`src/rtl/ca2_pkg.sv`:
```
// Shared CA-2 datapath types: PC width and the return-address-stack op decode.
package ca2_pkg;

  localparam int PC_W = 12;

  typedef logic [PC_W-1:0] pc_t;

  typedef enum logic [1:0] {
    RAS_HOLD,
    RAS_PUSH,
    RAS_POP,
    RAS_REPL
  } ras_op_e;

endpackage

```
`src/rtl/ras_mem.sv`:
```
// DEPTH x ADDR_W register array: one synchronous write port, one async read port,
// every entry cleared by the asynchronous reset.
module ras_mem #(
  parameter int ADDR_W = 12,
  parameter int DEPTH  = 8,
  localparam int PTR_W = $clog2(DEPTH)
) (
  input  logic              clk,
  input  logic              rst,
  input  logic              we,
  input  logic [PTR_W-1:0]  waddr,
  input  logic [ADDR_W-1:0] wdata,
  input  logic [PTR_W-1:0]  raddr,
  output logic [ADDR_W-1:0] rdata
);

  logic [ADDR_W-1:0] mem [DEPTH];

  always_ff @(posedge clk or posedge rst) begin
    if (rst) begin
      for (int i = 0; i < DEPTH; i++) mem[i] <= '0;
    end else if (we) begin
      mem[waddr] <= wdata;
    end
  end

  assign rdata = mem[raddr];

endmodule

```
`src/rtl/ret_addr_stack.sv`:
```
// Return-address LIFO for CALL/RET; top_addr feeds the PC-source mux.
// Define RAS_ERR_FLAG_EN to build the sticky over/underflow err flag.
module ret_addr_stack
  import ca2_pkg::*;
#(
  parameter int ADDR_W = PC_W,
  parameter int DEPTH  = 8,
  localparam int CNT_W = $clog2(DEPTH + 1)
) (
  input  logic              clk,
  input  logic              rst,
  input  logic              push,
  input  logic              pop,
  input  logic [ADDR_W-1:0] push_addr,
  output logic [ADDR_W-1:0] top_addr,
  output logic              empty,
  output logic              full,
  output logic [CNT_W-1:0]  count,
  output logic              err
);

  localparam int PTR_W = $clog2(DEPTH);

  logic [CNT_W-1:0]  sp;
  logic [PTR_W-1:0]  top_idx;
  logic [PTR_W-1:0]  waddr;
  logic [ADDR_W-1:0] rdata;
  ras_op_e           op;

  assign count   = sp;
  assign empty   = (sp == '0);
  assign full    = (sp == CNT_W'(DEPTH));
  assign top_idx = PTR_W'(sp - CNT_W'(1));

  // Simultaneous push/pop on an empty stack degrades to a plain push.
  always_comb begin
    op = RAS_HOLD;
    if (push && pop && !empty)
      op = RAS_REPL;
    else if (push && !full)
      op = RAS_PUSH;
    else if (pop && !push && !empty)
      op = RAS_POP;
  end

  assign waddr = (op == RAS_PUSH) ? sp[PTR_W-1:0] : top_idx;

  ras_mem #(
    .ADDR_W (ADDR_W),
    .DEPTH  (DEPTH)
  ) u_mem (
    .clk   (clk),
    .rst   (rst),
    .we    ((op == RAS_PUSH) || (op == RAS_REPL)),
    .waddr (waddr),
    .wdata (push_addr),
    .raddr (top_idx),
    .rdata (rdata)
  );

  assign top_addr = empty ? '0 : rdata;

  always_ff @(posedge clk or posedge rst) begin
    if (rst) begin
      sp <= '0;
    end else begin
      case (op)
        RAS_PUSH: sp <= sp + CNT_W'(1);
        RAS_POP:  sp <= sp - CNT_W'(1);
        default:  ;
      endcase
    end
  end

`ifdef RAS_ERR_FLAG_EN
  logic err_q;

  always_ff @(posedge clk or posedge rst) begin
    if (rst)
      err_q <= 1'b0;
    else if ((push && !pop && full) || (pop && !push && empty))
      err_q <= 1'b1;
  end

  assign err = err_q;
`else
  assign err = 1'b0;
`endif

endmodule

```
`config.mk`:
```
export PLATFORM = asap7
export DESIGN_NAME = ret_addr_stack
export DESIGN_NICKNAME = d
export VERILOG_FILES = /design/src/rtl/ca2_pkg.sv /design/src/rtl/ras_mem.sv /design/src/rtl/ret_addr_stack.sv
export SDC_FILE = /design/constraint.sdc
export NUM_CORES = 1
export LEC_CHECK = 0
export BUFFER_PORTS_ARGS = -buffer_cell BUFx4_ASAP7_75t_R
export CAP_MARGIN = 10
export CORE_UTILIZATION = 51
export CORNER = BC
export DETAILED_ROUTE_END_ITERATION = 8
export PLACE_DENSITY = 0.73
export SLEW_MARGIN = 15
export SYNTH_ARGS = -nofsm -noshare
export SYNTH_HDL_FRONTEND = slang
export SYNTH_SLANG_ARGS = --single-unit
```
`constraint.sdc`:
```
# times in ps, capacitances in fF
create_clock -name clk -period 587 [get_ports clk]
set_input_delay 29.35 -clock clk [delete_from_list [all_inputs] [get_ports clk]]
set_output_delay 29.35 -clock clk [all_outputs]
set_load 2 [all_outputs]
```
==> results of run 1 <==
-- per-layer routing --
metal | track usage, % | part of all wire (%) | up-vias
M7 | 0 | 0 | -
M6 | 0 | 0 | 0
M5 | 1.71 | 1.4 | 0
M4 | 2.98 | 11 | 29
M3 | 20.7 | 52 | 403
M2 | 23.0 | 36 | 3262
M1 | - | - | 2071
-- worst paths after layout --
path,slack [ps],cells past startpoint,from,to
max in group asynchronous,473,3,rst,u_mem.mem[36]
hold reg to reg,48,2,u_mem.mem[39],u_mem.mem[39]
min in group asynchronous,8,2,rst,u_mem.mem[46]
hold / removal,3,2,push_addr[8],u_mem.mem[44]
setup reg to reg,225,3,count[2],u_mem.mem[71]
setup / recovery,182,5,count[2],top_addr[0]
-- kinds of logic (layout without fill, tap and decap cells) --
family / Yosys count / count (layout) / share of synthesized area [%]
AOI/OAI and AO/OA: 218 / 218 / 32.4
xor gates and xnor gates: 3 / 3 / 0.582
buffers and inverters: 137 / 127 / 10.7
DFF: 100 / 100 / 43.2
other: 2 / 101 / 0.0997
and+or+nand+nor: 125 / 125 / 13.0
-- critical path, stage by stage, from the launching register on --
cell and delay (ps):
DFFASRHQNx1 122, INVx3 50, XNOR2x1 62, NAND2x1 39
OAI22x1 15, BUFx4 24
-- layout make-up --
type	count	area (µm²)	share of cell area (%)
multi-input cells	346	40.4	42.7
flip-flops and latches	100	37.9	40.1
tie cells	101	4.42	4.68
repair buffers	42	4.08	4.32
inverters	69	3.11	3.29
well taps	96	2.80	2.96
clock buffers	12	1.46	1.54
clock inverters	4	0.350	0.370
-- power by group through the flow --
stage	Sequential [µW]	Clock (µW)	Combinational, µW
global placement	574	0	769
detailed placement	576	0	776
CTS	567	157	781
floorplan	534	0	697
global route	576	164	816
finish	568	155	784
-- sequential cells by signal (all words and copies together), names as in the netlist --
register,cells
count,4
u_mem.mem,96
-- synthesized netlist by cell type --
master / number / area, µm²
NOR2x1: 3 / 0.262
TIELOx1: 1 / 0.0437
BUFx2: 28 / 2.04
XOR2x2: 1 / 0.160
AND3x1: 19 / 1.66
OA22x2: 5 / 0.729
BUFx4f: 5 / 0.583
OAI22x1: 11 / 1.60
INVx3: 1 / 0.0729
TIEHIx1: 1 / 0.0437
OR5x1: 2 / 0.233
NAND2x2: 2 / 0.292
NAND2x1: 43 / 3.76
OR3x1: 22 / 1.92
OAI21x1: 10 / 1.17
INVx1: 65 / 2.84
NOR2x2: 1 / 0.146
OA222x2: 5 / 0.875
AND4x1: 3 / 0.306
AOI21x1: 4 / 0.467
BUFx6f: 10 / 1.46
OR4x1: 10 / 1.02
AND4x2: 1 / 0.117
AO211x2: 36 / 8.40
AOI22x1: 7 / 1.02
AO21x2: 1 / 0.102
AND2x2: 15 / 1.31
OA211x2: 17 / 1.98
DFFASRHQNx1: 100 / 37.9
XNOR2x1: 2 / 0.350
INVx2: 3 / 0.175
OA21x2: 96 / 9.80
OR2x2: 2 / 0.175
AND5x1: 1 / 0.117
AO21x1: 26 / 2.27
BUFx3: 25 / 2.19
OR3x2: 1 / 0.102
-- repair_timing --
| action | in CTS | in global routing |
|---|---|---|
| hold endpoints to repair | 0 | 8 |
| setup buffers | 0 | 0 |
| hold buffers | 0 | 5 |
-- stage by stage --
step	hold WS (ps)	instance area, µm²
floorplan	45.5	92.0
global placement	47.0	92.3
detailed placement	47.0	92.3
CTS	1.01	94.1
global route	0.0350	94.5
finish	2.52	94.5
==> impl_metrics.json, run 1 <==
{
  "hold_class": "in -> reg",
  "cts_root_buf": "BUFx4",
  "drtPass1Iterations": 4,
  "crit_arrival_ps": 375,
  "synth_seq_cells": 100,
  "finClkSkew_ps": 3.38,
  "drtAntennaViolNets": 0,
  "num_antenna_cells": 0,
  "ys_types": 37,
  "tns_ps": 0,
  "place_inst": 749,
  "grt_pass1_vias": 5436,
  "row_count": 48,
  "ys_seq_area_share_pct": 43.2,
  "final_max_slew_viol_count": 0,
  "io_buffers": 33,
  "overflow": 0,
  "nets": 685,
  "core-area_um2": 169,
  "dp_slack_ps": 239,
  "p_sw_share_pct": 37.0,
  "vias_per_cell": 7.49,
  "p_comb_share_pct": 52.0,
  "wl_m2_um": 644,
  "rsz0062_at_grt": "false",
  "stdcell_count": 770,
  "cp.required_ps": 558,
  "wl_per_cell_um": 2.34,
  "syn-instance-count": 585,
  "relSlewSlack_pct": 33.9,
  "layout_setup_ws_ps": 182,
  "syn_to_final_growth_pct": 7.71,
  "die-height_um": 15.1,
  "p_leak_uw": 0.0448,
  "grt_max_degree": 61,
  "clock_sinks": 100,
  "layout-drive-gt1-share_pct": 36.5,
  "power.switching_uw": 558,
  "worstSetupEndpointType": "output pin",
  "wl_mm": 1.80,
  "cap_violations": 0,
  "dp_hpwl_mm": 1.19,
  "setup_violations": 0,
  "period_share_pct": 68.9,
  "cts_resized": 0,
  "finalHoldViolCount": 0,
  "cts_tree": "done",
  "cts_buffer_depth": 2,
  "p_int_uw": 949,
  "start_util_pct": 51.8,
  "grt_pass1_wl_mm": 2.86,
  "gp_congestion": 0.576,
  "vias": 5765,
  "syn_area_um2": 87.7,
  "irDropWorstVdd_mv": 3.27,
  "grt_use_total_pct": 9.94,
  "total_power_uw": 1510,
  "syn_area_per_cell_um2": 0.150,
  "period_needed_ps": 405,
  "dieArea_um2": 228,
  "fmax_mhz": 2470,
  "path_max_fanout": 34,
  "final_cell_mix": "DFFASRHQNx1, TIEHIx1, OA21x2",
  "p_per_area_mw_per_mm2": 16000,
  "clk_pin_slew_ps": 22,
  "tightestPinTransition_ps": 211,
  "final_core_util_pct": 55.8,
  "drt_first_iter_violations": 107,
  "p_seq_share_pct": 37.7,
  "clk_latency_ps": 50,
  "io_pins": 35,
  "wl_m3_um": 932,
  "clockPowerShare_pct": 10.3,
  "htreeDepth": 3,
  "yosysWarningCount": 1,
  "outcome": "finished, final reports clean",
  "m4_length_um": 199,
  "die_w_um": 15.1,
  "cts_made_buffers": 9,
  "start_kind": "flip-flop",
  "path_class": "reg -> out",
  "route.detailed.drc": 0,
  "final.fill_count": 869
}
(Power assumes the default switching activity.)
==> inputs of run 2 (changes only) <==
==> constraint.sdc (replaced) <==
# times in ps, capacitances in fF
create_clock -name clk -period 420 [get_ports clk]
set_input_delay 21 -clock clk [delete_from_list [all_inputs] [get_ports clk]]
set_output_delay 21 -clock clk [all_outputs]
set_load 2 [all_outputs]
==> run 2 against run 1 <==
Compared with the run above: total power rose by 41%; via count rose by 3.1%; clock power rose by 48%; critical path type unchanged; largest power group unchanged.
==> impl_metrics.json, run 2 (same netlist as run 1, synthesis figures left out) <==
{
  "outcome": "finished, final reports clean",
  "dp_slack_ps": 136,
  "fmax_mhz": 2890,
  "largest_register_ffs": 96,
  "cts_tree": "done",
  "cts_buffer_depth": 2,
  "io_pins": 35,
  "p_leak_uw": 0.0457,
  "wl_mm": 1.85,
  "finalHoldViolCount": 0,
  "cts_resized": 0,
  "io_buffers": 33,
  "clk_latency_ps": 50,
  "irDropWorstVdd_mv": 4.74,
  "final_cell_mix": "DFFASRHQNx1, TIEHIx1, OA21x2",
  "regMostFlops": "u_mem.mem",
  "clockPowerShare_pct": 10.8,
  "fin_area_um2": 95.8,
  "dpl_cell_area_um2": 92.7,
  "clock_sinks": 100,
  "hold_class": "in -> async",
  "r2r_end": "u_mem.mem[8]",
  "wl_m3_um": 935,
  "setup_violations": 0,
  "final.fill_count": 855,
  "cap_violations": 0,
  "cts_root_buf": "BUFx4",
  "start_util_pct": 51.8,
  "cts_made_buffers": 9,
  "route.detailed.drc": 0,
  "crit_end": "top_addr[11]",
  "grt_pass1_wl_mm": 2.88,
  "row_count": 48,
  "crit_arrival_ps": 325,
  "ctsHoldBuffers": 12,
  "wl_per_cell_um": 2.36,
  "p_int_uw": 1340,
  "drt_first_iter_violations": 108,
  "m4_length_um": 207,
  "total_power_uw": 2120,
  "htreeDepth": 3,
  "path_class": "reg -> out",
  "rr_worst_depth": 5,
  "wl_m2_um": 657,
  "start_kind": "flip-flop",
  "final_max_slew_viol_count": 0,
  "die_w_um": 15.1,
  "nets": 697,
  "drtAntennaViolNets": 0,
  "cp.required_ps": 399,
  "finClkSkew_ps": 3.54,
  "period_share_pct": 82.4,
  "tns_ps": 0,
  "path_max_fanout": 20,
  "vias_per_cell": 7.60,
  "hold_ws_ps": 0.624,
  "gp_congestion": 0.589,
  "period_needed_ps": 346,
  "drtPass1Iterations": 4,
  "syn_to_final_growth_pct": 9.21,
  "p_per_area_mw_per_mm2": 22200,
  "clk_pin_slew_ps": 22,
  "r2r_slack_ps": 128,
  "rr_startpoint": "count[0]",
  "dp_hpwl_mm": 1.23,
  "grt_pass1_vias": 5371,
  "tightestPinTransition_ps": 181,
  "cts_setup_buffers": 0,
  "rsz0062_at_grt": "false",
  "layout-drive-gt1-share_pct": 37.6,
  "dieArea_um2": 228,
  "crit_path_start": "count[0]",
  "power.switching_uw": 787,
  "highest_layer": "M5",
  "grt_use_total_pct": 10.1,
  "p_seq_share_pct": 36.5,
  "die-height_um": 15.1,
  "worstSetupEndpointType": "output pin",
  "num_antenna_cells": 0,
  "vias": 5941,
  "p_comb_share_pct": 52.7,
  "grt_max_degree": 101,
  "relSlewSlack_pct": 43.4,
  "overflow": 0,
  "layout_setup_ws_ps": 73.7,
  "core-area_um2": 169,
  "p_sw_share_pct": 37.1
}
## run 2: power groups by stage
stage	sequential [µW]	combinational [µW]	clock, µW
after floorplan	747	975	0
after global placement	783	1100	0
after detailed placement	784	1110	0
after CTS	774	1120	230
after global routing	785	1160	239
final	775	1120	229
## run 2: worst min-delay path by stage
stage,end,start,cells past startpoint,slack [ps]
after global routing,count[0],push,3,2
after floorplan,u_mem.mem[84],push_addr[0],2,45
final,u_mem.mem[43],rst,4,0.6
after global placement,u_mem.mem[39],u_mem.mem[39],2,47
after detailed placement,u_mem.mem[37],u_mem.mem[37],2,47
after CTS,count[0],push,3,2
## run 2: layout make-up
| type | count | area, µm² | area share (%) |
|---|---|---|---|
| Clock inverter | 3 | 0.496 | 0.518 |
| Sequential cell | 100 | 37.9 | 39.6 |
| Clock buffer | 13 | 1.63 | 1.70 |
| Multi-Input combinational cell | 346 | 40.4 | 42.1 |
| Inverter | 69 | 3.11 | 3.24 |
| Tie cell | 101 | 4.42 | 4.61 |
| Tap cell | 96 | 2.80 | 2.92 |
| Timing Repair Buffer | 54 | 5.07 | 5.30 |
## run 2: critical path, cell delays in order, from the launching register on
cell	delay [ps]
DFFASRHQNx1	79
BUFx3	42
NAND2x2	19
XNOR2x1	47
NAND2x1	39
OAI22x1	17
BUFx4	25
## run 2: stage by stage
stage	utilization, %	cells
floorplan	-	684
global placement	54.7	753
detailed placement	54.7	753
CTS	56.5	781
global route	56.6	782
finish	56.6	782
## run 2: routing by layer
metal	up-vias	track usage, %
M5	0	2.71
M6	0	0
M3	436	20.7
M2	3364	23.1
M7	-	0
M4	47	2.69
M1	2094	-
==> inputs of run 3 (changes only) <==
--- a/config.mk
+++ b/config.mk
@@ -10,7 +10,7 @@
 export CORE_UTILIZATION = 51
 export CORNER = BC
 export DETAILED_ROUTE_END_ITERATION = 8
-export PLACE_DENSITY = 0.73
+export PLACE_DENSITY = 0.76
 export SLEW_MARGIN = 15
 export SYNTH_ARGS = -nofsm -noshare
 export SYNTH_HDL_FRONTEND = slang
==> constraint.sdc (replaced) <==
# times in ps, capacitances in fF
create_clock -name clk -period 307 [get_ports clk]
set_input_delay 15.35 -clock clk [delete_from_list [all_inputs] [get_ports clk]]
set_output_delay 15.35 -clock clk [all_outputs]
set_load 2 [all_outputs]
==> run 3 against run 2 <==
Compared with the run above: register-to-register slack worse by 89 ps; critical path depth decreased by 1; non-clock buffer count up 35; clock-buffer cell count down 1; largest cell class unchanged; highest routed layer unchanged.
==> impl_metrics.json, run 3 (same netlist as run 1, synthesis figures left out) <==
{
  "place_inst": 763,
  "setup_violations": 0,
  "core-area_um2": 169,
  "whs_path_depth": 4,
  "nets": 732,
  "drtPass1Iterations": 4,
  "htreeDepth": 3,
  "wl_mm": 2.00,
  "syn_to_final_growth_pct": 12.5,
  "hold_class": "in -> reg",
  "cap_violations": 0,
  "hold_path.startpoint": "push_addr[2]",
  "irDropWorstVdd_mv": 6.45,
  "grt_pass1_vias": 5503,
  "fmax_mhz": 3440,
  "start_util_pct": 51.8,
  "crit_path_start": "count[2]",
  "cts_root_buf": "BUFx4",
  "finClkSkew_ps": 3.33,
  "route.detailed.drc": 0,
  "fin_area_um2": 98.7,
  "final.fill_count": 857,
  "regMostFlops": "u_mem.mem",
  "multi_input_area_um2": 40.4,
  "clk_pin_slew_ps": 23,
  "drt_first_iter_violations": 190,
  "r2r_slack_ps": 39,
  "cts_buffer_depth": 2,
  "stdcell_count": 817,
  "io_buffers": 33,
  "relSlewSlack_pct": 51.4,
  "cts_tree": "done",
  "rr_worst_depth": 4,
  "path_class": "reg -> out",
  "tns_ps": 0,
  "start_kind": "flip-flop",
  "rsz0062_at_grt": "false",
  "clock_sinks": 100,
  "grt_use_total_pct": 10.8,
  "grt_max_degree": 69,
  "overflow": 0,
  "p_leak_uw": 0.0479,
  "drtAntennaViolNets": 0,
  "wl_per_cell_um": 2.45,
  "grt_pass1_wl_mm": 3.07,
  "p_per_area_mw_per_mm2": 29500,
  "vias_per_cell": 7.76,
  "row_count": 48,
  "crit_arrival_ps": 275,
  "clk_latency_ps": 50,
  "period_share_pct": 94.7,
  "path_max_fanout": 30,
  "period_needed_ps": 291,
  "holdPathEnd": "u_mem.mem[26]",
  "vias": 6342,
  "largest_register_ffs": 96,
  "die_w_um": 15.1,
  "outcome": "finished, final reports clean",
  "num_antenna_cells": 0,
  "regArea_um2": 37.9,
  "final_cell_mix": "DFFASRHQNx1, TIEHIx1, OA21x2",
  "final_max_slew_viol_count": 0,
  "dieArea_um2": 228,
  "cp.required_ps": 292,
  "rr_startpoint": "count[2]",
  "gp_congestion": 0.595,
  "cts_made_buffers": 9,
  "dp_hpwl_mm": 1.33,
  "worstSetupEndpointType": "output pin",
  "finalHoldViolCount": 0,
  "r2r_end": "u_mem.mem[86]",
  "dpl_cell_area_um2": 93.6,
  "layout-drive-gt1-share_pct": 40.9,
  "io_pins": 35,
  "die-height_um": 15.1,
  "tightestPinTransition_ps": 155
}
## run 3: cell types whose count changed in the layout (fill, tap and decap cells not counted), sizes merged
cell,change
BUF,+34
CKINVDC,+1
## run 3: final cells by class
| class | instances | area share, % |
|---|---|---|
| Clock inverter | 4 | 0.887 |
| Sequential cell | 100 | 38.4 |
| Multi-Input combinational cell | 346 | 40.9 |
| Tap cell | 96 | 2.84 |
| Timing Repair Buffer | 89 | 8.01 |
| Tie cell | 101 | 4.48 |
| Inverter | 69 | 3.15 |
| Clock buffer | 12 | 1.32 |
## run 3: where the power goes
group / switching (µW) / total [µW] / internal, µW
registers: 174 / 1040 / 863
logic: 745 / 1580 / 835
clock network: 183 / 296 / 114
total: 1100 / 2910 / 1810
## run 3: critical path, cell delays in order, from the launching register on
cell and delay, ps:
DFFASRHQNx1 60, BUFx3 39, AND3x2 47, OAI21x1 13, OA211x2 29, BUFx4 20
## run 3: how the worst max path moves through the flow
stage                    endpoint  slack, ps  cells past startpoint
floorplan                count[0]        108                      1
global placement    u_mem.mem[57]         52                      4
detailed placement  u_mem.mem[59]         49                      4
CTS                   top_addr[7]          6                      5
global route          top_addr[0]          8                      5
finish               top_addr[10]         16                      5
## run 3: timing repair
item,in CTS,in global routing
gates resized for setup,0,2
setup buffers,5,0
gates cloned,0,0
hold buffers,28,5
endpoints found under the hold margin,129,13
endpoints found under the setup margin,5,12
## run 3: metal layers
metal	global-route usage [%]	wire, µm
M7	0	0
M6	0	0
M5	1.77	30
M4	2.65	250
M3	22.7	1030
M2	25.3	690
## run 3: metrics by stage
stage	setup WS [ps]	util [%]	power, µW	hold slack, ps
after floorplan	108	-	2350	39.3
after global routing	8.04	58.3	2990	2.00
after global placement	52.2	55.3	2600	43.4
after CTS	5.93	58.0	2900	0.0201
after detailed placement	49.1	55.3	2620	43.5
final	16.2	58.3	2910	5.10
